## src/rtl/dll_loopback_stub.sv

```systemverilog
// dll_loopback_stub: stand-in for a PCIe data link layer.
// Brings the link up on a fixed timetable (linkup, then one VC at a time)
// and loops every accepted TX dword back to the RX side through a small
// first-word-fall-through FIFO.
module dll_loopback_stub #(
  parameter int LINKUP_DLY = 16,  // cycles from reset release to linkup (1..255)
  parameter int VC_UP_GAP  = 4,   // cycles between successive dll_vc_up bits (1..255)
  parameter int FIFO_DEPTH = 8    // loopback depth in dwords (power of 2, >= 2)
) (
  input  logic        tl_dll_clk,
  input  logic        arst,
  input  logic [31:0] tx_data_o,
  input  logic        tx_valid_o,
  output logic        tx_ready_i,
  input  logic [2:0]  vc_num,
  output logic [31:0] rx_data_i,
  output logic        rx_valid_i,
  input  logic        rx_ready_o,
  output logic        linkup,
  output logic [7:0]  dll_vc_up,
  output logic [15:0] dword_cnt
);

  localparam int AW = $clog2(FIFO_DEPTH);
  localparam logic [7:0] DLY_LAST = 8'(LINKUP_DLY - 1);
  localparam logic [7:0] GAP_LAST = 8'(VC_UP_GAP - 1);

  typedef enum logic [1:0] {
    ST_DOWN,
    ST_VC_INIT,
    ST_UP
  } link_state_e;

  link_state_e state;
  logic [7:0]  dly_cnt;
  logic [7:0]  gap_cnt;

  // Loopback storage; pointers carry one extra bit to tell full from empty.
  logic [31:0] mem [FIFO_DEPTH];
  logic [AW:0] wr_ptr;
  logic [AW:0] rd_ptr;
  logic        fifo_full;
  logic        fifo_empty;
  logic        push;
  logic        pop;

  // Link bring-up sequencer: DOWN counts to linkup, VC_INIT raises one VC
  // flag per gap, UP holds until the next reset.
  always_ff @(posedge tl_dll_clk or negedge arst) begin
    if (!arst) begin
      state     <= ST_DOWN;
      dly_cnt   <= '0;
      gap_cnt   <= '0;
      linkup    <= 1'b0;
      dll_vc_up <= '0;
    end else begin
      // NOTE: sequential state uses non-blocking assignments so every
      // register samples pre-edge values, independent of statement order.
      case (state)
        ST_DOWN: begin
          if (dly_cnt == DLY_LAST) begin
            linkup  <= 1'b1;
            gap_cnt <= '0;
            state   <= ST_VC_INIT;
          end else begin
            dly_cnt <= dly_cnt + 8'd1;
          end
        end
        ST_VC_INIT: begin
          if (gap_cnt == GAP_LAST) begin
            gap_cnt   <= '0;
            dll_vc_up <= {dll_vc_up[6:0], 1'b1};
            // Bit 6 already set means this step completes 8'hFF.
            if (dll_vc_up[6]) state <= ST_UP;
          end else begin
            gap_cnt <= gap_cnt + 8'd1;
          end
        end
        ST_UP:   state <= ST_UP;
        default: state <= ST_DOWN;
      endcase
    end
  end

  assign fifo_empty = (wr_ptr == rd_ptr);
  assign fifo_full  = (wr_ptr[AW] != rd_ptr[AW]) &&
                      (wr_ptr[AW-1:0] == rd_ptr[AW-1:0]);

  // A dword is only accepted on an initialised VC with room in the FIFO.
  assign tx_ready_i = linkup & dll_vc_up[vc_num] & ~fifo_full;
  assign push       = tx_valid_o & tx_ready_i;

  // FWFT head; forced to zero while empty so reset shows a clean bus.
  assign rx_valid_i = ~fifo_empty;
  assign rx_data_i  = fifo_empty ? 32'h0 : mem[rd_ptr[AW-1:0]];
  assign pop        = rx_valid_i & rx_ready_o;

  // FIFO data array write port.
  // NOTE: the data array has no reset; emptiness comes from the pointers,
  // which keeps the storage a plain RAM.
  always_ff @(posedge tl_dll_clk) begin
    if (push) mem[wr_ptr[AW-1:0]] <= tx_data_o;
  end

  // FIFO pointers and accepted-dword counter.
  always_ff @(posedge tl_dll_clk or negedge arst) begin
    if (!arst) begin
      wr_ptr    <= '0;
      rd_ptr    <= '0;
      dword_cnt <= '0;
    end else begin
      if (push) begin
        wr_ptr    <= wr_ptr + 1'b1;
        dword_cnt <= dword_cnt + 16'd1;
      end
      if (pop) rd_ptr <= rd_ptr + 1'b1;
    end
  end

endmodule

```

## config.mk

```make
export PLATFORM = asap7
export DESIGN_NAME = dll_loopback_stub
export DESIGN_NICKNAME = d
export VERILOG_FILES = /design/src/rtl/dll_loopback_stub.sv
export SDC_FILE = /design/constraint.sdc
export NUM_CORES = 1
export LEC_CHECK = 0
export BUFFER_PORTS_ARGS = -buffer_cell BUFx4_ASAP7_75t_R
export CORE_ASPECT_RATIO = 0.5
export CORE_MARGIN = 2
export CORE_UTILIZATION = 61
export CORNER = BC
export CTS_CLUSTER_SIZE = 20
export DETAILED_ROUTE_END_ITERATION = 10
export HOLD_SLACK_MARGIN = 15.0
export PLACE_DENSITY = 0.87
export SLEW_MARGIN = 25
export SYNTH_ARGS = -nofsm -noshare
export SYNTH_HDL_FRONTEND = slang
export SYNTH_SLANG_ARGS = --single-unit
```

## constraint.sdc

```tcl
# times in ps, capacitances in fF
create_clock -name tl_dll_clk -period 300 [get_ports tl_dll_clk]
set_clock_uncertainty 20 [all_clocks]
set_input_delay 45 -clock tl_dll_clk [delete_from_list [all_inputs] [get_ports tl_dll_clk]]
set_output_delay 45 -clock tl_dll_clk [all_outputs]
set_load 0.5 [all_outputs]
```

## asap7_excerpts/config.mk

```make
# Some lines of asap7/config.mk
# The design's config.mk overrides what is set with ?=.
export DONT_USE_CELLS          = *x1p*_ASAP7* *xp*_ASAP7*
export DONT_USE_CELLS          += SDF* ICG*
export PLACE_DENSITY ?= 0.60
export MIN_ROUTING_LAYER       ?= M2
export MIN_CLK_ROUTING_LAYER   ?= M4
export MAX_ROUTING_LAYER       ?= M7
```

## asap7_excerpts/tech.lef

```lef
# Some lines of asap7/lef/asap7_tech_1x_201209.lef
LAYER M2
  TYPE ROUTING ;
  DIRECTION HORIZONTAL ;
  WIDTH 0.018 ;
  PITCH 0.045 0.036 ;
END M2
LAYER M3
  TYPE ROUTING ;
  DIRECTION VERTICAL ;
  PITCH 0.036 ;
  WIDTH 0.018 ;
END M3
LAYER M4
  TYPE ROUTING ;
  DIRECTION HORIZONTAL ;
  PITCH 0.048 ;
  WIDTH 0.024 ;
END M4
LAYER M5
  TYPE ROUTING ;
  DIRECTION VERTICAL ;
  PITCH 0.048 ;
  WIDTH 0.024 ;
END M5
LAYER M6
  TYPE ROUTING ;
  DIRECTION HORIZONTAL ;
  PITCH 0.064 ;
  WIDTH 0.032 ;
END M6
LAYER M7
  TYPE ROUTING ;
  DIRECTION VERTICAL ;
  PITCH 0.064 ;
  WIDTH 0.032 ;
  TYPE ROUTING ;
  DIRECTION VERTICAL ;
END M7
# Some lines of asap7/lef/asap7sc7p5t_28_R_1x_220121a.lef
SITE asap7sc7p5t
  CLASS CORE ;
  SIZE 0.054 BY 0.270 ;
END asap7sc7p5t
```

## asap7_excerpts/setRC.tcl

```tcl
# Some lines of asap7/setRC.tcl
# kohm/um and fF/um, for estimates until the routed wires are extracted.
set_layer_rc -layer M2 -resistance 4.62311E-02 -capacitance 1.84542E-01
set_layer_rc -layer M3 -resistance 3.63251E-02 -capacitance 1.53955E-01
set_layer_rc -layer M4 -resistance 2.03083E-02 -capacitance 1.89434E-01
set_layer_rc -layer M5 -resistance 1.93005E-02 -capacitance 1.71593E-01
set_layer_rc -layer M6 -resistance 1.18619E-02 -capacitance 1.76146E-01
set_layer_rc -layer M7 -resistance 1.25311E-02 -capacitance 1.47030E-01
set_wire_rc -signal -resistance 3.23151E-02 -capacitance 1.73323E-01
set_wire_rc -clock -resistance 5.13971E-02 -capacitance 1.44549E-01
```

## asap7_excerpts/cells.lib

```liberty
/* Excerpt of the cell library that the flow read, with its values unchanged. It holds, for a
   selection of cell families, the type with the most total area after synthesis of the first run.
   It also covers part of the worst setup path after layout of the first run. Some of that path's
   arcs have their delay table, in full. The other tables are samples, cut to their first index
   points. Units and nominal conditions, the same in each file, are given once. Other cells,
   attributes and tables are omitted. */
/* asap7/lib/NLDM/asap7sc7p5t_AO_RVT_FF_nldm_211120.lib.gz */
library (asap7sc7p5t_AO_RVT_FF_nldm_211120) {
  delay_model : table_lookup;
  capacitive_load_unit (1,ff);
  leakage_power_unit : "1pW";
  time_unit : "1ps";
  voltage_unit : "1V";
  input_threshold_pct_fall : 50;
  input_threshold_pct_rise : 50;
  nom_temperature : 0;
  nom_voltage : 0.77;
  output_threshold_pct_fall : 50;
  output_threshold_pct_rise : 50;
  slew_lower_threshold_pct_fall : 10;
  slew_lower_threshold_pct_rise : 10;
  slew_upper_threshold_pct_fall : 90;
  slew_upper_threshold_pct_rise : 90;
  operating_conditions (PVT_0P77V_0C) {
    process : 1;
    temperature : 0;
    voltage : 0.77;
  }
  power_lut_template (power_template_7x7_x1) {
    variable_1 : input_transition_time;
    variable_2 : total_output_net_capacitance;
  }
  cell (AO21x2_ASAP7_75t_R) {
    area : 0.10206;
    leakage_power () {
      value : 117.924;
    }
    pin (Y) {
      direction : output;
      function : "(A1 * A2) + (B)";
      max_capacitance : 92.16;
      internal_power () {
        related_pin : "B";
        when : "(!A1 * !A2)";
        rise_power (power_template_7x7_x1) {
          index_1 ("5, 10");
          index_2 ("1.44, 2.88");
          values ( \
            "0.21697, 0.227833", \
            "0.205978, 0.214328" \
          );
        }
      }
    }
    pin (A1) {
      direction : input;
      capacitance : 0.619635;
      rise_capacitance : 0.619635;
      fall_capacitance : 0.612907;
    }
    pin (A2) {
      direction : input;
      capacitance : 0.635558;
      rise_capacitance : 0.635482;
      fall_capacitance : 0.635558;
    }
    pin (B) {
      direction : input;
      capacitance : 0.635811;
      rise_capacitance : 0.628616;
      fall_capacitance : 0.635811;
    }
  }
}
/* asap7/lib/NLDM/asap7sc7p5t_INVBUF_RVT_FF_nldm_220122.lib.gz */
library (asap7sc7p5t_INVBUF_RVT_FF_nldm_211120) {
  lu_table_template (delay_template_7x7_x1) {
    variable_1 : input_net_transition;
    variable_2 : total_output_net_capacitance;
  }
  cell (BUFx12f_ASAP7_75t_R) {
    area : 0.26244;
    pin (Y) {
      direction : output;
      function : "A";
      max_capacitance : 368.64;
      timing () {
        related_pin : "A";
        timing_sense : positive_unate;
        timing_type : combinational;
        cell_rise (delay_template_7x7_x1) {
          index_1 ("5, 10, 20, 40, 80, 160, 320");
          index_2 ("5.76, 11.52, 23.04, 46.08, 92.16, 184.32, 368.64");
          values ( \
            "11.7695, 13.6289, 16.8438, 22.693, 33.9706, 56.3319, 100.961", \
            "13.2901, 15.1454, 18.3575, 24.2125, 35.4957, 57.8589, 102.44", \
            "15.7783, 17.655, 20.8807, 26.7487, 38.0435, 60.4112, 105.031", \
            "19.1883, 21.0962, 24.3763, 30.2871, 41.639, 64.019, 108.627", \
            "23.5832, 25.5927, 28.9187, 34.8112, 46.1412, 68.6625, 113.301", \
            "29.0419, 31.2327, 34.75, 40.7354, 52.1633, 74.497, 118.995", \
            "35.1259, 37.5945, 41.4923, 47.8605, 59.261, 81.5759, 126.105" \
          );
        }
      }
    }
    pin (A) {
      direction : input;
      capacitance : 2.60175;
      rise_capacitance : 2.60175;
      fall_capacitance : 2.59691;
    }
  }
}
/* asap7/lib/NLDM/asap7sc7p5t_OA_RVT_FF_nldm_211120.lib.gz */
library (asap7sc7p5t_OA_RVT_FF_nldm_211120) {
  cell (OA211x2_ASAP7_75t_R) {
    area : 0.11664;
    leakage_power () {
      value : 109.87;
    }
    pin (Y) {
      direction : output;
      function : "(A1 * B * C) + (A2 * B * C)";
      max_capacitance : 92.16;
    }
    pin (A1) {
      direction : input;
      capacitance : 0.541166;
      rise_capacitance : 0.536639;
      fall_capacitance : 0.541166;
    }
    pin (A2) {
      direction : input;
      capacitance : 0.570419;
      rise_capacitance : 0.570067;
      fall_capacitance : 0.570419;
    }
    pin (B) {
      direction : input;
      capacitance : 0.437017;
      rise_capacitance : 0.437017;
      fall_capacitance : 0.430291;
    }
    pin (C) {
      direction : input;
      capacitance : 0.447261;
      rise_capacitance : 0.447261;
      fall_capacitance : 0.439142;
    }
  }
}
/* asap7/lib/NLDM/asap7sc7p5t_SIMPLE_RVT_FF_nldm_211120.lib.gz */
library (asap7sc7p5t_SIMPLE_RVT_FF_nldm_250407) {
  lu_table_template (delay_template_7x7) {
    variable_1 : input_net_transition;
    variable_2 : total_output_net_capacitance;
  }
  cell (NAND2x1_ASAP7_75t_R) {
    area : 0.08748;
    pin (Y) {
      direction : output;
      function : "(!A) + (!B)";
      max_capacitance : 46.08;
      timing () {
        related_pin : "B";
        timing_sense : negative_unate;
        timing_type : combinational;
        cell_fall (delay_template_7x7) {
          index_1 ("5, 10, 20, 40, 80, 160, 320");
          index_2 ("0.72, 1.44, 2.88, 5.76, 11.52, 23.04, 46.08");
          values ( \
            "5.07962, 6.60964, 9.56679, 15.401, 26.994, 50.1675, 96.4414", \
            "6.2146, 8.04685, 11.0664, 16.9149, 28.5445, 51.6913, 98.0291", \
            "7.52647, 9.95867, 13.8238, 19.9753, 31.6101, 54.7895, 101.113", \
            "9.01385, 12.2779, 17.3905, 25.3686, 37.7962, 60.9974, 107.375", \
            "10.4924, 14.7092, 21.5665, 32.2384, 48.427, 73.4517, 119.847", \
            "11.2839, 16.9624, 26.0131, 40.2937, 61.8858, 94.5008, 144.766", \
            "10.0819, 17.6799, 29.8127, 48.5209, 77.6413, 121.129, 186.739" \
          );
        }
      }
    }
    pin (A) {
      direction : input;
      capacitance : 1.07898;
      rise_capacitance : 1.07898;
      fall_capacitance : 1.04531;
    }
    pin (B) {
      direction : input;
      capacitance : 1.08055;
      rise_capacitance : 1.07894;
      fall_capacitance : 1.08055;
    }
  }
}
/* asap7/lib/NLDM/asap7sc7p5t_SEQ_RVT_FF_nldm_220123.lib */
library (asap7sc7p5t_SEQ_RVT_FF_nldm_220123) {
  power_lut_template (passive_power_template_7x1) {
    variable_1 : input_transition_time;
  }
  cell (DFFHQNx1_ASAP7_75t_R) {
    area : 0.2916;
    leakage_power () {
      value : 150.698;
    }
    pin (QN) {
      direction : output;
      function : "IQN";
      max_capacitance : 46.08;
    }
    pin (CLK) {
      direction : input;
      capacitance : 0.52201;
      rise_capacitance : 0.517449;
      fall_capacitance : 0.52201;
      internal_power () {
        when : "(!D * !QN)";
        fall_power (passive_power_template_7x1) {
          index_1 ("5, 10, 20");
          values ( \
            "0.729938, 0.724046, 0.718802" \
          );
        }
      }
    }
    pin (D) {
      direction : input;
      capacitance : 0.62135;
      rise_capacitance : 0.62135;
      fall_capacitance : 0.619256;
    }
    ff (IQN,IQNN) {
      clocked_on : "CLK";
      next_state : "!D";
    }
  }
}
```

**After elaboration in Yosys (flattened, before gate mapping)**

Memory sizes are Yosys's and may differ from the RTL's.
Cells that the tools add are included.

- Flip-flop bits (word level): 51
- Latch bits: 0
- Memory bits (writable): 256
- Memory bits (read-only): 0
- Output and inout bits: 59
- Word-level logic and storage cells: 52
- Memories: 1

Memory list:

| name | words | width | read ports | clocked after Yosys merged registers in | wr ports | line | source |
|---|---|---|---|---|---|---|---|
| mem | 8 | 32 | 1 | 0 | 1 | 39 | `logic [31:0] mem [FIFO_DEPTH];` |

- Add/sub/neg operators: 5
- $mul: 0
- Divide/modulo/power cells: 0
- Magnitude comparators: 1
- Equal/unequal tests: 10
- Shift operators: 0
- Mux-type cells: 12
- Bitwise logic cells: 7
- Reductions and logical operators: 8

Operator list:

| cell | number |
|---|---|
| $mux W32 | 1 |
| $add A16 B1 Y16 const B | 1 |
| $add A8 B1 Y8 const B | 2 |
| $mux W8 | 2 |
| $pmux W8 S2 | 1 |
| $add A4 B1 Y4 const B | 2 |
| $eq A8 B2 Y1 const B | 1 |
| $eq A8 B4 Y1 const B | 1 |
| $reduce_and A2 Y1 | 4 |
| $mux W2 | 3 |
| $ne A2 B2 Y1 const B | 3 |
| $pmux W2 S3 | 1 |
| $and A1 B1 Y1 | 4 |
| $eq A4 B4 Y1 | 1 |
| $lt A3 B4 Y1 const B | 1 |
| $bmux W1 S3 | 1 |
| $eq A3 B3 Y1 | 1 |
| $mux W1 | 3 |
| $not A1 Y1 | 3 |
| $reduce_and A3 Y1 | 1 |
| $eq A2 B1 Y1 const B | 1 |
| $eq A2 B2 Y1 const B | 1 |
| $logic_not A2 Y1 | 1 |
| $reduce_bool A2 Y1 | 1 |
| other kinds (2) | 2 |

**Longest topological paths before layout**

Gate-level depths: netlist of the first run.

- Depth after elaboration: 7
- Gate-level depth with buffers: 9

**Worst setup path before layout of the first run**

Ideal clock, no wire load.

- Path kind: reg2out
- From: reg rd_ptr[0]
- To: out rx_data_i[10]
- Data arrival time: 189.6 ps
- Required time: 235.0 ps
- Setup slack: 45.4 ps
- Stages on the path, launching flop included: 8
- Cell sequence: DFFASRHQNx1 BUFx3 INVx1 BUFx2 BUFx2 OA211x2 AO21x1 OA211x2

- Longest elaborated chain between the ends: 2

Ends and longest elaborated chain:

| item | line | source |
|---|---|---|
| start: declaration | 41 | `logic [AW:0] rd_ptr;` |
| start signal: assignment | 116 | `if (pop) rd_ptr <= rd_ptr + 1'b1;` |
| $mem_v2 Z8 W32 or $eq A4 B4 Y1 (tied branches) | -- |  |
| $mux W32 * | 95 | `assign rx_data_i = fifo_empty ? 32'h0 : mem[rd_ptr[AW-1:0]];` |
| end: declaration | 16 | `output logic [31:0] rx_data_i,` |

Mark *: on every way between the ends. The rest lies on a longest branch, timed or not.

**Worst setup path in the final report of the first run**

- From: reg rd_ptr[0]
- To: out rx_data_i[26]

The elaborated chain is that of the path after synthesis.

**The excerpt's cells in the synthesized netlist of the first run**

Cells by type:

| cell | number | area of all instances (µm²) |
|---|---|---|
| DFFHQNx1 | 256 | 74.650 |
| AO21x2 | 180 | 18.371 |
| OA211x2 | 133 | 15.513 |
| NAND2x1 | 107 | 9.360 |
| BUFx12f | 2 | 0.525 |
| types not in the excerpt (31) | 1029 | 99.202 |
| total | 1707 | 217.621 |

**Slew, load and delay along the final worst setup path of the first run**

With extracted wires. A load is pins plus wire; the timer also models wire resistance, so a delay can differ from the table's value at that load.

- Path kind: reg2out
- Launch clock arrival: 65.8 ps

Arcs:

| cell | timing arc | edges | wire delay to the input (ps) | input transition (ps) | output load (fF) | arc delay (ps) |
|---|---|---|---|---|---|---|
| DFFASRHQNx1 | CLK->QN | rise->rise | 0.0 | 12.6 | 3.03 | 49.0 |
| BUFx6f | A->Y | rise->rise | 0.2 | 28.5 | 11.55 | 20.9 |
| BUFx12f | A->Y | rise->rise | 1.2 | 16.5 | 10.56 | 16.1 |
| BUFx6f | A->Y | rise->rise | 1.4 | 11.2 | 9.70 | 16.2 |
| NAND2x1 | B->Y | rise->fall | 1.2 | 14.5 | 0.76 | 6.9 |
| OA211x2 | B->Y | fall->fall | 0.1 | 8.4 | 1.46 | 26.6 |
| OR3x1 | B->Y | fall->fall | 0.3 | 11.2 | 0.55 | 19.9 |
| OA211x2 | B->Y | fall->fall | 0.0 | 9.0 | 1.45 | 26.8 |
| BUFx4 | A->Y | fall->fall | 0.2 | 11.2 | 0.76 | 18.9 |

- Data arrival time: 271.9 ps
- Required time: 235.0 ps
- Setup slack: -36.9 ps

==> reports/metrics.yaml, run 1 <==
synth:
  avgSynthCellArea_um2: 0.127
  ys_ff_latch: 307
  synth_area_um2: 218
  ys_seq_area_share_pct: 43.2
  ys.warnings.count: 1
  synth_top_cell_by_area: "DFFHQNx1"
  synthTopCellsByArea: "DFFHQNx1 34%, DFFASRHQNx1 8.9%, AO21x2 8.4%, OA211x2 7.1%, AND3x1 6.8%"
  synth_top_area_share_pct: 34.3
  synthDistinctLibCells: 36
  syn_inst: 1707
route:
  wl_m2_mm: 1.65
  num_vias: 16600
  drc: 0
  dr_wl_m3_mm: 2.48
  dr_wl_m4_um: 902
  drt-initial-drc-count: 446
  ant_nets: 0
  first_pass_iters: 4
  drt_wl_total_mm: 5.15
  drt-wirelength-per-cell_um: 2.45
  via_per_inst: 7.92
sta:
  finalSetupTns_ps: -1066
  layout_setup_ws_ps: -36.9
  finalCriticalPeriod_ps: 337
  slew_headroom_pct: 45.9
  rsz0062_at_grt: "true"
  period_share_pct: 112
  fmax_mhz: 2970
  slew_viol_final: 0
  worst_slew_pin_slew_ps: 173
  final_hold_viol_count: 0
  setup_viol: 33
critical_path:
  crit_fanout: 9
  rr_startpoint: "rd_ptr[0]$_DFFE_PN0P_"
  reg2reg_slack_ps: 10
  reg2reg_depth: 10
  critPathKind: "flip-flop to output pin"
  crit_required_ps: 235
  cp-start-kind: "flip-flop"
  r2r_end: "mem[3][22]$_DFFE_PP_"
  critPathArrivalTime_ps: 272
  startpoint: "rd_ptr[0]$_DFFE_PN0P_"
  crit_path_end_kind: "output pin"
  crit_end: "rx_data_i[26]"
finish:
  drive_above_1_share_pct: 38.8
  design_area_um2: 251
  syn2layout_area_growth_pct: 15.3
  fill_cells: 1553
  nets: 2014
  final_cell_mix: "256 x DFFHQNx1, 232 x INVx1, 180 x AO21x2"
  layout_commonest_cell: "DFFHQNx1"
  finish.utilization_pct: 72.7
  antenna_cells: 0
power_and_ir_drop:
  p_leak_nw: 160
  p_total_w: 0.00890
  p_per_area_nw_per_um2: 35500
  switchingPower_w: 0.00295
  p_comb_share_pct: 53.0
  intPower_w: 0.00595
  vdd_drop_max_mv: 11.0
  switching_share_pct: 33.1
  seqPwrFrac_pct: 34.6
  clockPowerShare_pct: 12.4
floorplanning:
  rows: 48
  fp.coreArea_um2: 345
  ioPinCount: 98
  start_util_pct: 63.1
  die_h_um: 17.4
  fp.dieArea_um2: 533
  die_w_um: 30.7
clocking:
  clk_pin_slew_worst_paths_ps: 13
  clock_path_buffers: 3
  htree_levels: 1
  numCtsBuffers: 19
  cts_tree: "built"
  cts_root_buf: "BUFx8"
  insertion_delay_ps: 68
  cts_sinks: 307
status:
  outcome: "finished with violations"
  violations: "negative setup slack"
min_path:
  hold_class: "primary input to asynchronous set/reset pin"
place:
  place.gp.congestion: 0.562
  io_buffers: 97
  place_area_um2: 228
  dpl.hpwl_mm: 3.09
  pre_cts_ws_ps: 12.1
grt:
  grt.overflow.total: 0
  grt_util_all_layers_pct: 11.1
  grt_max_degree: 52
  grt_pass1_vias: 15000
  grt_pass1_wl_mm: 7.78
run:
  maxCapViolCount: 0
-- stage by stage --
step	std cells	hold WS [ps]
2_1_floorplan	1757	8.10
3_3_place_gp	1909	19.4
3_5_place_dp	1909	19.5
4_1_cts	2092	16.1
5_1_grt	2101	18.9
6_report	2101	14.0
-- timing repair --
item	CTS	global route
hold endpoints to repair	315	1
hold buffers	135	1
setup buffers	14	2
cloned	8	7
resized for setup	57	44
endpoints found under the setup margin	34	34
pin swaps	12	4
-- worst min path at each step --
| stage | startpoint | to | slack, ps | cells past startpoint |
|---|---|---|---|---|
| final | arst | dll_vc_up[4]$_DFFE_PN0P_ | 14 | 3 |
| after floorplan | arst | dll_vc_up[0]$_DFFE_PN0P_ | 8 | 0 |
| after CTS | rx_ready_o | rd_ptr[0]$_DFFE_PN0P_ | 16 | 5 |
| after detailed placement | linkup$_DFFE_PN0P_ | linkup$_DFFE_PN0P_ | 20 | 1 |
| after global routing | arst | dll_vc_up[2]$_DFFE_PN0P_ | 19 | 3 |
| after global placement | linkup$_DFFE_PN0P_ | linkup$_DFFE_PN0P_ | 19 | 1 |
-- cell usage after synthesis (all sizes together) --
cell	instances
NOR2	107
DFFHQN	256
XOR2	11
AND3	171
OAI21	5
OR4	9
NAND2	113
OA211	133
OR3	45
TIEHI	1
AO21	340
BUF	131
AO32	1
AND2	37
INV	239
AND4	10
AND5	3
DFFASRHQN	51
OA21	13
NAND3	3
OR5	5
XNOR2	18
OR2	5
-- critical path, cell delays in order (launching register included) --
cell and delay [ps]:
DFFASRHQNx1 49, BUFx6f 21, BUFx12f 16, BUFx6f 16
NAND2x1 7, OA211x2 27, OR3x1 20, OA211x2 27
BUFx4 19
-- registers in the layout, indices dropped and copies added (netlist names) --
signal and cells:
linkup 1, mem 256, wr_ptr 4, rd_ptr 4
dll_vc_up 8, dword_cnt 16, gap_cnt 8, state 2
dly_cnt 8
-- cell type report --
cell class	count	area (um2)	share of cell area, %
repair buffers	327	33.5	13.3
multi-input cells	1029	100	40.0
tie cells	51	2.23	0.889
clock buffers	25	6.09	2.43
clock inverters	1	0.408	0.163
repair inverters	1	0.0875	0.0349
well taps	121	3.53	1.41
flip-flops and latches	307	94.0	37.5
inverters	239	10.6	4.24
-- power groups by stage --
stage	registers (W)	logic [W]	clock network (W)
5_1_grt	0.00311	0.00487	0.00114
3_5_place_dp	0.00312	0.00406	0
6_report	0.00308	0.00471	0.00111
3_3_place_gp	0.00312	0.00403	0
2_1_floorplan	0.00307	0.00334	0
4_1_cts	0.00307	0.00448	0.00110
-- cell families after synthesis --
| group | Yosys count | synth area share [%] |
|---|---|---|
| other | 1 | 0.0201 |
| AOI/OAI and AO/OA | 492 | 22.9 |
| and+or+nand+nor | 508 | 21.0 |
| DFF | 307 | 43.2 |
| buffers and inverters | 370 | 10.7 |
| xor gates and xnor gates | 29 | 2.18 |
-- metal layers --
| metal | vias up | GRT usage [%] | share of wire (%) |
|---|---|---|---|
| M6 | 0 | 0 | 0.058 |
| M7 | - | 0 | 0 |
| M5 | 6 | 1.39 | 2.1 |
| M2 | 8773 | 26.8 | 32 |
| M1 | 6133 | - | - |
| M4 | 170 | 2.74 | 18 |
| M3 | 1565 | 22.7 | 48 |
Power figures use the tool's default switching activity.
==> inputs of run 2 (changes only) <==
--- a/config.mk
+++ b/config.mk
@@ -14,6 +14,7 @@
 export DETAILED_ROUTE_END_ITERATION = 10
 export HOLD_SLACK_MARGIN = 15.0
 export PLACE_DENSITY = 0.87
+export SKIP_CTS_REPAIR_TIMING = 1
 export SLEW_MARGIN = 25
 export SYNTH_ARGS = -nofsm -noshare
 export SYNTH_HDL_FRONTEND = slang
==> run 2 against run 1 <==
  * The run still ends with negative setup slack unresolved
  * Sequential power hardly changed
  * Wire length shrank 4.7%
  * Core utilization fell by 1.2 points
  * Clock power about the same
  * Critical path depth fell by 1
  * Flip-flop and latch count unchanged
==> reports/metrics.yaml, run 2 (same netlist as run 1, synthesis figures left out) <==
status:
  outcome: "finished with violations"
  violations: "negative setup slack"
grt:
  grt_pass1_wl_mm: 7.24  # -6.9%
  grt_max_degree: 52  # unchanged
  grt_pass1_vias: 14000  # -6.4%
  grt_util_all_layers_pct: 10.3  # -0.76 points
  grt.overflow.total: 0  # unchanged
critical_path:
  cp-start-kind: "flip-flop"
  critPathKind: "flip-flop to output pin"
  rr_startpoint: "rd_ptr[1]$_DFFE_PN0P_"
  startpoint: "rd_ptr[0]$_DFFE_PN0P_"
  crit_path_end_kind: "output pin"
  crit_fanout: 24  # +15
  critPathArrivalTime_ps: 277  # +5 ps
  crit_required_ps: 235  # about the same
clocking:
  clock_path_buffers: 3  # unchanged
  insertion_delay_ps: 67  # about the same
  cts_root_buf: "BUFx8"
  cts_sinks: 307  # unchanged
  numCtsBuffers: 19  # unchanged
  htree_levels: 1  # unchanged
  clk_pin_slew_worst_paths_ps: 14  # about the same
  cts_tree: "built"
min_path:
  hold_class: "primary input to asynchronous set/reset pin"
run:
  maxCapViolCount: 0  # unchanged
power_and_ir_drop:
  vdd_drop_max_mv: 10.9  # -0.53%
  p_per_area_nw_per_um2: 35100  # -0.98%
  p_leak_nw: 155  # -2.7%
route:
  ant_nets: 0  # unchanged
  num_vias: 16300  # -2.3%
  drt-initial-drc-count: 525  # +18%
  drc: 0  # unchanged
  drt-wirelength-per-cell_um: 2.36  # -3.8%
  via_per_inst: 7.81  # -1.4%
  first_pass_iters: 6  # +2
  drt_wl_total_mm: 4.91  # -4.7%
floorplanning:
  die_w_um: 30.7  # unchanged
  fp.coreArea_um2: 345  # unchanged
  ioPinCount: 98  # unchanged
  rows: 48  # unchanged
  start_util_pct: 63.1  # unchanged
  die_h_um: 17.4  # unchanged
  fp.dieArea_um2: 533  # unchanged
place:
  place.gp.congestion: 0.562  # unchanged
  place_area_um2: 228  # unchanged
  io_buffers: 97  # unchanged
  dpl.hpwl_mm: 3.09  # unchanged
  pre_cts_ws_ps: 12.1  # unchanged
finish:
  final_cell_mix: "256 x DFFHQNx1, 232 x INVx1, 180 x AO21x2"
  antenna_cells: 0  # unchanged
  largest_reg_flops: 256  # unchanged
  drive_above_1_share_pct: 38.1  # -0.73 points
  syn2layout_area_growth_pct: 13.4
  layout_commonest_cell: "DFFHQNx1"
  nets: 1994  # -0.99%
  design_area_um2: 247  # -1.6%
sta:
  worst_slew_pin_slew_ps: 178  # +4.66 ps
  fmax_mhz: 2930  # -1.4%
  finalCriticalPeriod_ps: 342  # +4.72 ps
  slew_headroom_pct: 44.4  # -1.5 points
  setup_viol: 34  # +3.0%
  slew_viol_final: 0  # unchanged
  rsz0062_at_grt: "true"
  layout_setup_ws_ps: -41.6  # -4.72 ps
  final_hold_viol_count: 0  # unchanged
  period_share_pct: 114  # +1.6 points
[run 2: changes by cell type in the layout (fill, tap and decap cells not counted), sizes merged]
cell	before	now
BUF	352	333
INV	240	239
[run 2: metal layers]
layer | GRT usage, % | vias up | routed length (um)
M4 | 2.91 | 150 | 790
M3 | 20.5 | 1424 | 2350
M6 | 0 | 0 | 7
M5 | 1.59 | 4 | 130
M2 | 25.2 | 8585 | 1630
M7 | 0 | - | 0
M1 | - | 6095 | -
[run 2: worst paths after layout]
path / endpoint / slack (ps) / cells past startpoint
min in group tl_dll_clk: dword_cnt[2]$_DFFE_PN0P_ / 18 / 5
min: dll_vc_up[2]$_DFFE_PN0P_ / 14 / 3
min reg2reg: linkup$_DFFE_PN0P_ / 20 / 1
max in group asynchronous: gap_cnt[5]$_DFFE_PN0P_ / 204 / 3
max: rx_data_i[14] / -42 / 7
max reg2reg: mem[0][18]$_DFFE_PP_ / 13 / 9
[run 2: per-stage QoR]
| stage | setup TNS (ps) | std cells | power [W] | utilization, % | hold WS, ps |
|---|---|---|---|---|---|
| 2_1_floorplan | 0 | 1757 | 0.00641 | - | 8.10 |
| 3_3_place_gp | 0 | 1909 | 0.00715 | 66.0 | 19.4 |
| 3_5_place_dp | 0 | 1909 | 0.00718 | 66.0 | 19.5 |
| 4_1_cts | -1744 | 1935 | 0.00826 | 67.8 | -28.5 |
| 5_1_grt | -1309 | 2081 | 0.00890 | 71.6 | 16.0 |
| 6_report | -1113 | 2081 | 0.00867 | 71.6 | 14.3 |
[run 2: cell type report]
class	count	area [um2]
Multi-Input combinational cell	1029	100
Fill cell	1598	98.2
Sequential cell	307	94.0
Timing Repair Buffer	308	29.6
Inverter	239	10.6
Clock buffer	25	6.09
Tap cell	121	3.53
Tie cell	51	2.23
Clock inverter	1	0.408
[run 2: where the power goes]
group | switching (W) | total (W) | leakage, nW | internal (W)
Clock | 0.000540 | 0.00110 | 6.10 | 0.000563
Sequential | 0.000400 | 0.00308 | 46.1 | 0.00268
Combinational | 0.00192 | 0.00449 | 103 | 0.00256
[run 2: worst max-delay path, stage by stage (launching register included)]
cell,delay (ps)
DFFASRHQNx1,50
BUFx6f,20
BUFx16f,16
NAND2x1,9
OA211x2,29
OR3x1,19
OA211x2,27
BUFx4,18
==> inputs of run 3 (changes only) <==
--- a/config.mk
+++ b/config.mk
@@ -8,12 +8,12 @@
 export BUFFER_PORTS_ARGS = -buffer_cell BUFx4_ASAP7_75t_R
 export CORE_ASPECT_RATIO = 0.5
 export CORE_MARGIN = 2
-export CORE_UTILIZATION = 61
+export CORE_UTILIZATION = 60
 export CORNER = BC
 export CTS_CLUSTER_SIZE = 20
 export DETAILED_ROUTE_END_ITERATION = 10
 export HOLD_SLACK_MARGIN = 15.0
-export PLACE_DENSITY = 0.87
+export PLACE_DENSITY = 0.86
 export SKIP_CTS_REPAIR_TIMING = 1
 export SLEW_MARGIN = 25
 export SYNTH_ARGS = -nofsm -noshare
==> run 3 against run 2 <==
  * Critical path type unchanged
  * Wire length is 1.5% higher
  * First-iteration DRC count down 5.3%
  * Setup slack got worse by 13 ps
  * Critical path depth increased by 1
  * Count of clock-buffer cells in the layout shrank 1
  * Combinational power grew 3%
  * The run still ends with negative setup slack unresolved
==> reports/metrics.yaml, run 3 (same netlist as run 1, synthesis figures left out) <==
finish:
  syn2layout_area_growth_pct: 14.3
  largest_reg_flops: 256  # unchanged
  drive_above_1_share_pct: 38.1  # about the same
  nets: 1987  # -0.35%
  design_area_um2: 249  # +0.79%
  finish.utilization_pct: 70.1  # -1.5 points
  antenna_cells: 0  # unchanged
  final_cell_mix: "256 x DFFHQNx1, 232 x INVx1, 180 x AO21x2"
  layout_commonest_cell: "DFFHQNx1"
route:
  num_vias: 16100  # -0.68%
  drt_wl_total_mm: 4.98  # +1.5%
  via_per_inst: 7.78  # -0.44%
  drt-initial-drc-count: 497  # -5.3%
  dr_wl_m4_um: 707  # -11%
  first_pass_iters: 4  # -2
  ant_nets: 0  # unchanged
  drc: 0  # unchanged
  wl_m2_mm: 1.69  # +3.9%
  drt-wirelength-per-cell_um: 2.40  # +1.8%
  dr_wl_m3_mm: 2.42  # +3.0%
grt:
  grt.overflow.total: 0  # unchanged
  grt_max_degree: 83  # +60%
  grt_util_all_layers_pct: 9.84  # -0.48 points
  grt_pass1_vias: 13300  # -4.6%
  grt_pass1_wl_mm: 7.04  # -2.9%
floorplanning:
  die_w_um: 30.9  # +0.72%
  start_util_pct: 61.3  # -1.8 points
  rows: 49  # +2.1%
  fp.coreArea_um2: 355  # +2.9%
  die_h_um: 17.5  # +0.64%
  ioPinCount: 98  # unchanged
  fp.dieArea_um2: 540  # +1.4%
critical_path:
  critPathArrivalTime_ps: 290  # +13 ps
  crit_fanout: 9  # -63%
  crit_path_end_kind: "output pin"
  critPathKind: "flip-flop to output pin"
  cp-start-kind: "flip-flop"
  reg2reg_slack_ps: -20  # -33 ps
  reg2reg_depth: 8  # -1
  crit_required_ps: 235  # about the same
status:
  outcome: "finished with violations"
  violations: "negative setup slack"
place:
  place.gp.congestion: 0.572  # +1.6%
  dpl.hpwl_mm: 3.02  # -2.4%
  place_area_um2: 228  # about the same
  io_buffers: 97  # unchanged
sta:
  finalCriticalPeriod_ps: 355  # +13.3 ps
  rsz0062_at_grt: "true"
  slew_viol_final: 0  # unchanged
  slew_headroom_pct: 43.6  # -0.79 points
  setup_viol: 83  # +140%
  worst_slew_pin_slew_ps: 180  # +2.54 ps
  period_share_pct: 118  # +4.4 points
  fmax_mhz: 2820  # -3.8%
  layout_setup_ws_ps: -54.9  # -13.3 ps
  final_hold_viol_count: 0  # unchanged
power_and_ir_drop:
  clockPowerShare_pct: 12.7  # about the same
  switchingPower_w: 0.00293  # +2.3%
  p_per_area_nw_per_um2: 35500  # +0.98%
  vdd_drop_max_mv: 11.2  # +2.5%
  p_total_w: 0.00882  # +1.8%
  intPower_w: 0.00589  # +1.5%
  seqPwrFrac_pct: 35.0  # -0.5 points
  p_comb_share_pct: 52.3  # +0.5 points
  switching_share_pct: 33.2  # +0.16 points
  p_leak_nw: 158  # +1.9%
clocking:
  clock_path_buffers: 3  # unchanged
  cts_sinks: 307  # unchanged
  clk_pin_slew_worst_paths_ps: 14  # about the same
  htree_levels: 1  # unchanged
  numCtsBuffers: 19  # unchanged
  cts_root_buf: "BUFx8"
  insertion_delay_ps: 69  # +2 ps
  cts_tree: "built"
min_path:
  hold_class: "primary input to asynchronous set/reset pin"
run:
  maxCapViolCount: 0  # unchanged
-- run 3: worst max-delay path, cell delays in order (launching register included) --
cell and delay [ps]:
DFFASRHQNx1 64, INVx3 21, BUFx6f 18, BUFx6f 15, NAND2x1 7, OA211x2 27, OR3x1 22, OA211x2 26
BUFx4 18
-- run 3: worst paths after layout --
| check | from | to |
|---|---|---|
| worst max-delay path | rd_ptr[0]$_DFFE_PN0P_ | rx_data_i[0] |
| worst max register to register | rd_ptr[0]$_DFFE_PN0P_ | mem[2][14]$_DFFE_PP_ |
| max in group asynchronous | arst | dword_cnt[11]$_DFFE_PN0P_ |
| min in group tl_dll_clk | vc_num[0] | dword_cnt[0]$_DFFE_PN0P_ |
| worst min register to register | linkup$_DFFE_PN0P_ | linkup$_DFFE_PN0P_ |
| worst min-delay path | arst | wr_ptr[1]$_DFFE_PN0P_ |
-- run 3: per-layer routing --
metal | vias to the layer above | part of all wire (%) | global-route usage [%]
M1 | 6079 | - | -
M2 | 8674 | 34 | 23.6
M3 | 1257 | 49 | 20.1
M4 | 135 | 14 | 2.23
M5 | 2 | 3.3 | 1.66
M6 | 0 | 0 | 0
M7 | - | 0 | 0
-- run 3: power groups by stage --
stage                     Clock (W)  Combinational, W  Sequential [W]
after floorplan                   0           0.00334         0.00307
after global placement            0           0.00405         0.00312
after detailed placement          0           0.00408         0.00312
after CTS                   0.00111           0.00410         0.00308
after global routing        0.00116           0.00476         0.00312
final                       0.00112           0.00461         0.00309
-- run 3: final cells by class --
cell class	instances	area, um2
Fill cell	1672	106
Multi-Input combinational cell	1029	101
Sequential cell	307	94.0
Timing Repair Buffer	301	31.0
Inverter	239	10.6
Clock buffer	24	6.02
Tap cell	123	3.59
Tie cell	51	2.23
Clock inverter	2	0.554
-- run 3: stage by stage --
stage | TNS, ps | hold slack [ps] | setup WS [ps] | instances
final | -2252 | 10.3 | -54.9 | 2076
after detailed placement | 0 | 20.6 | 15.7 | 1908
after floorplan | 0 | 8.10 | 45.4 | 1757
after CTS | -1680 | -28.1 | -53.9 | 1934
after global routing | -2296 | 15.3 | -61.0 | 2076
after global placement | 0 | 19.4 | 17.8 | 1908
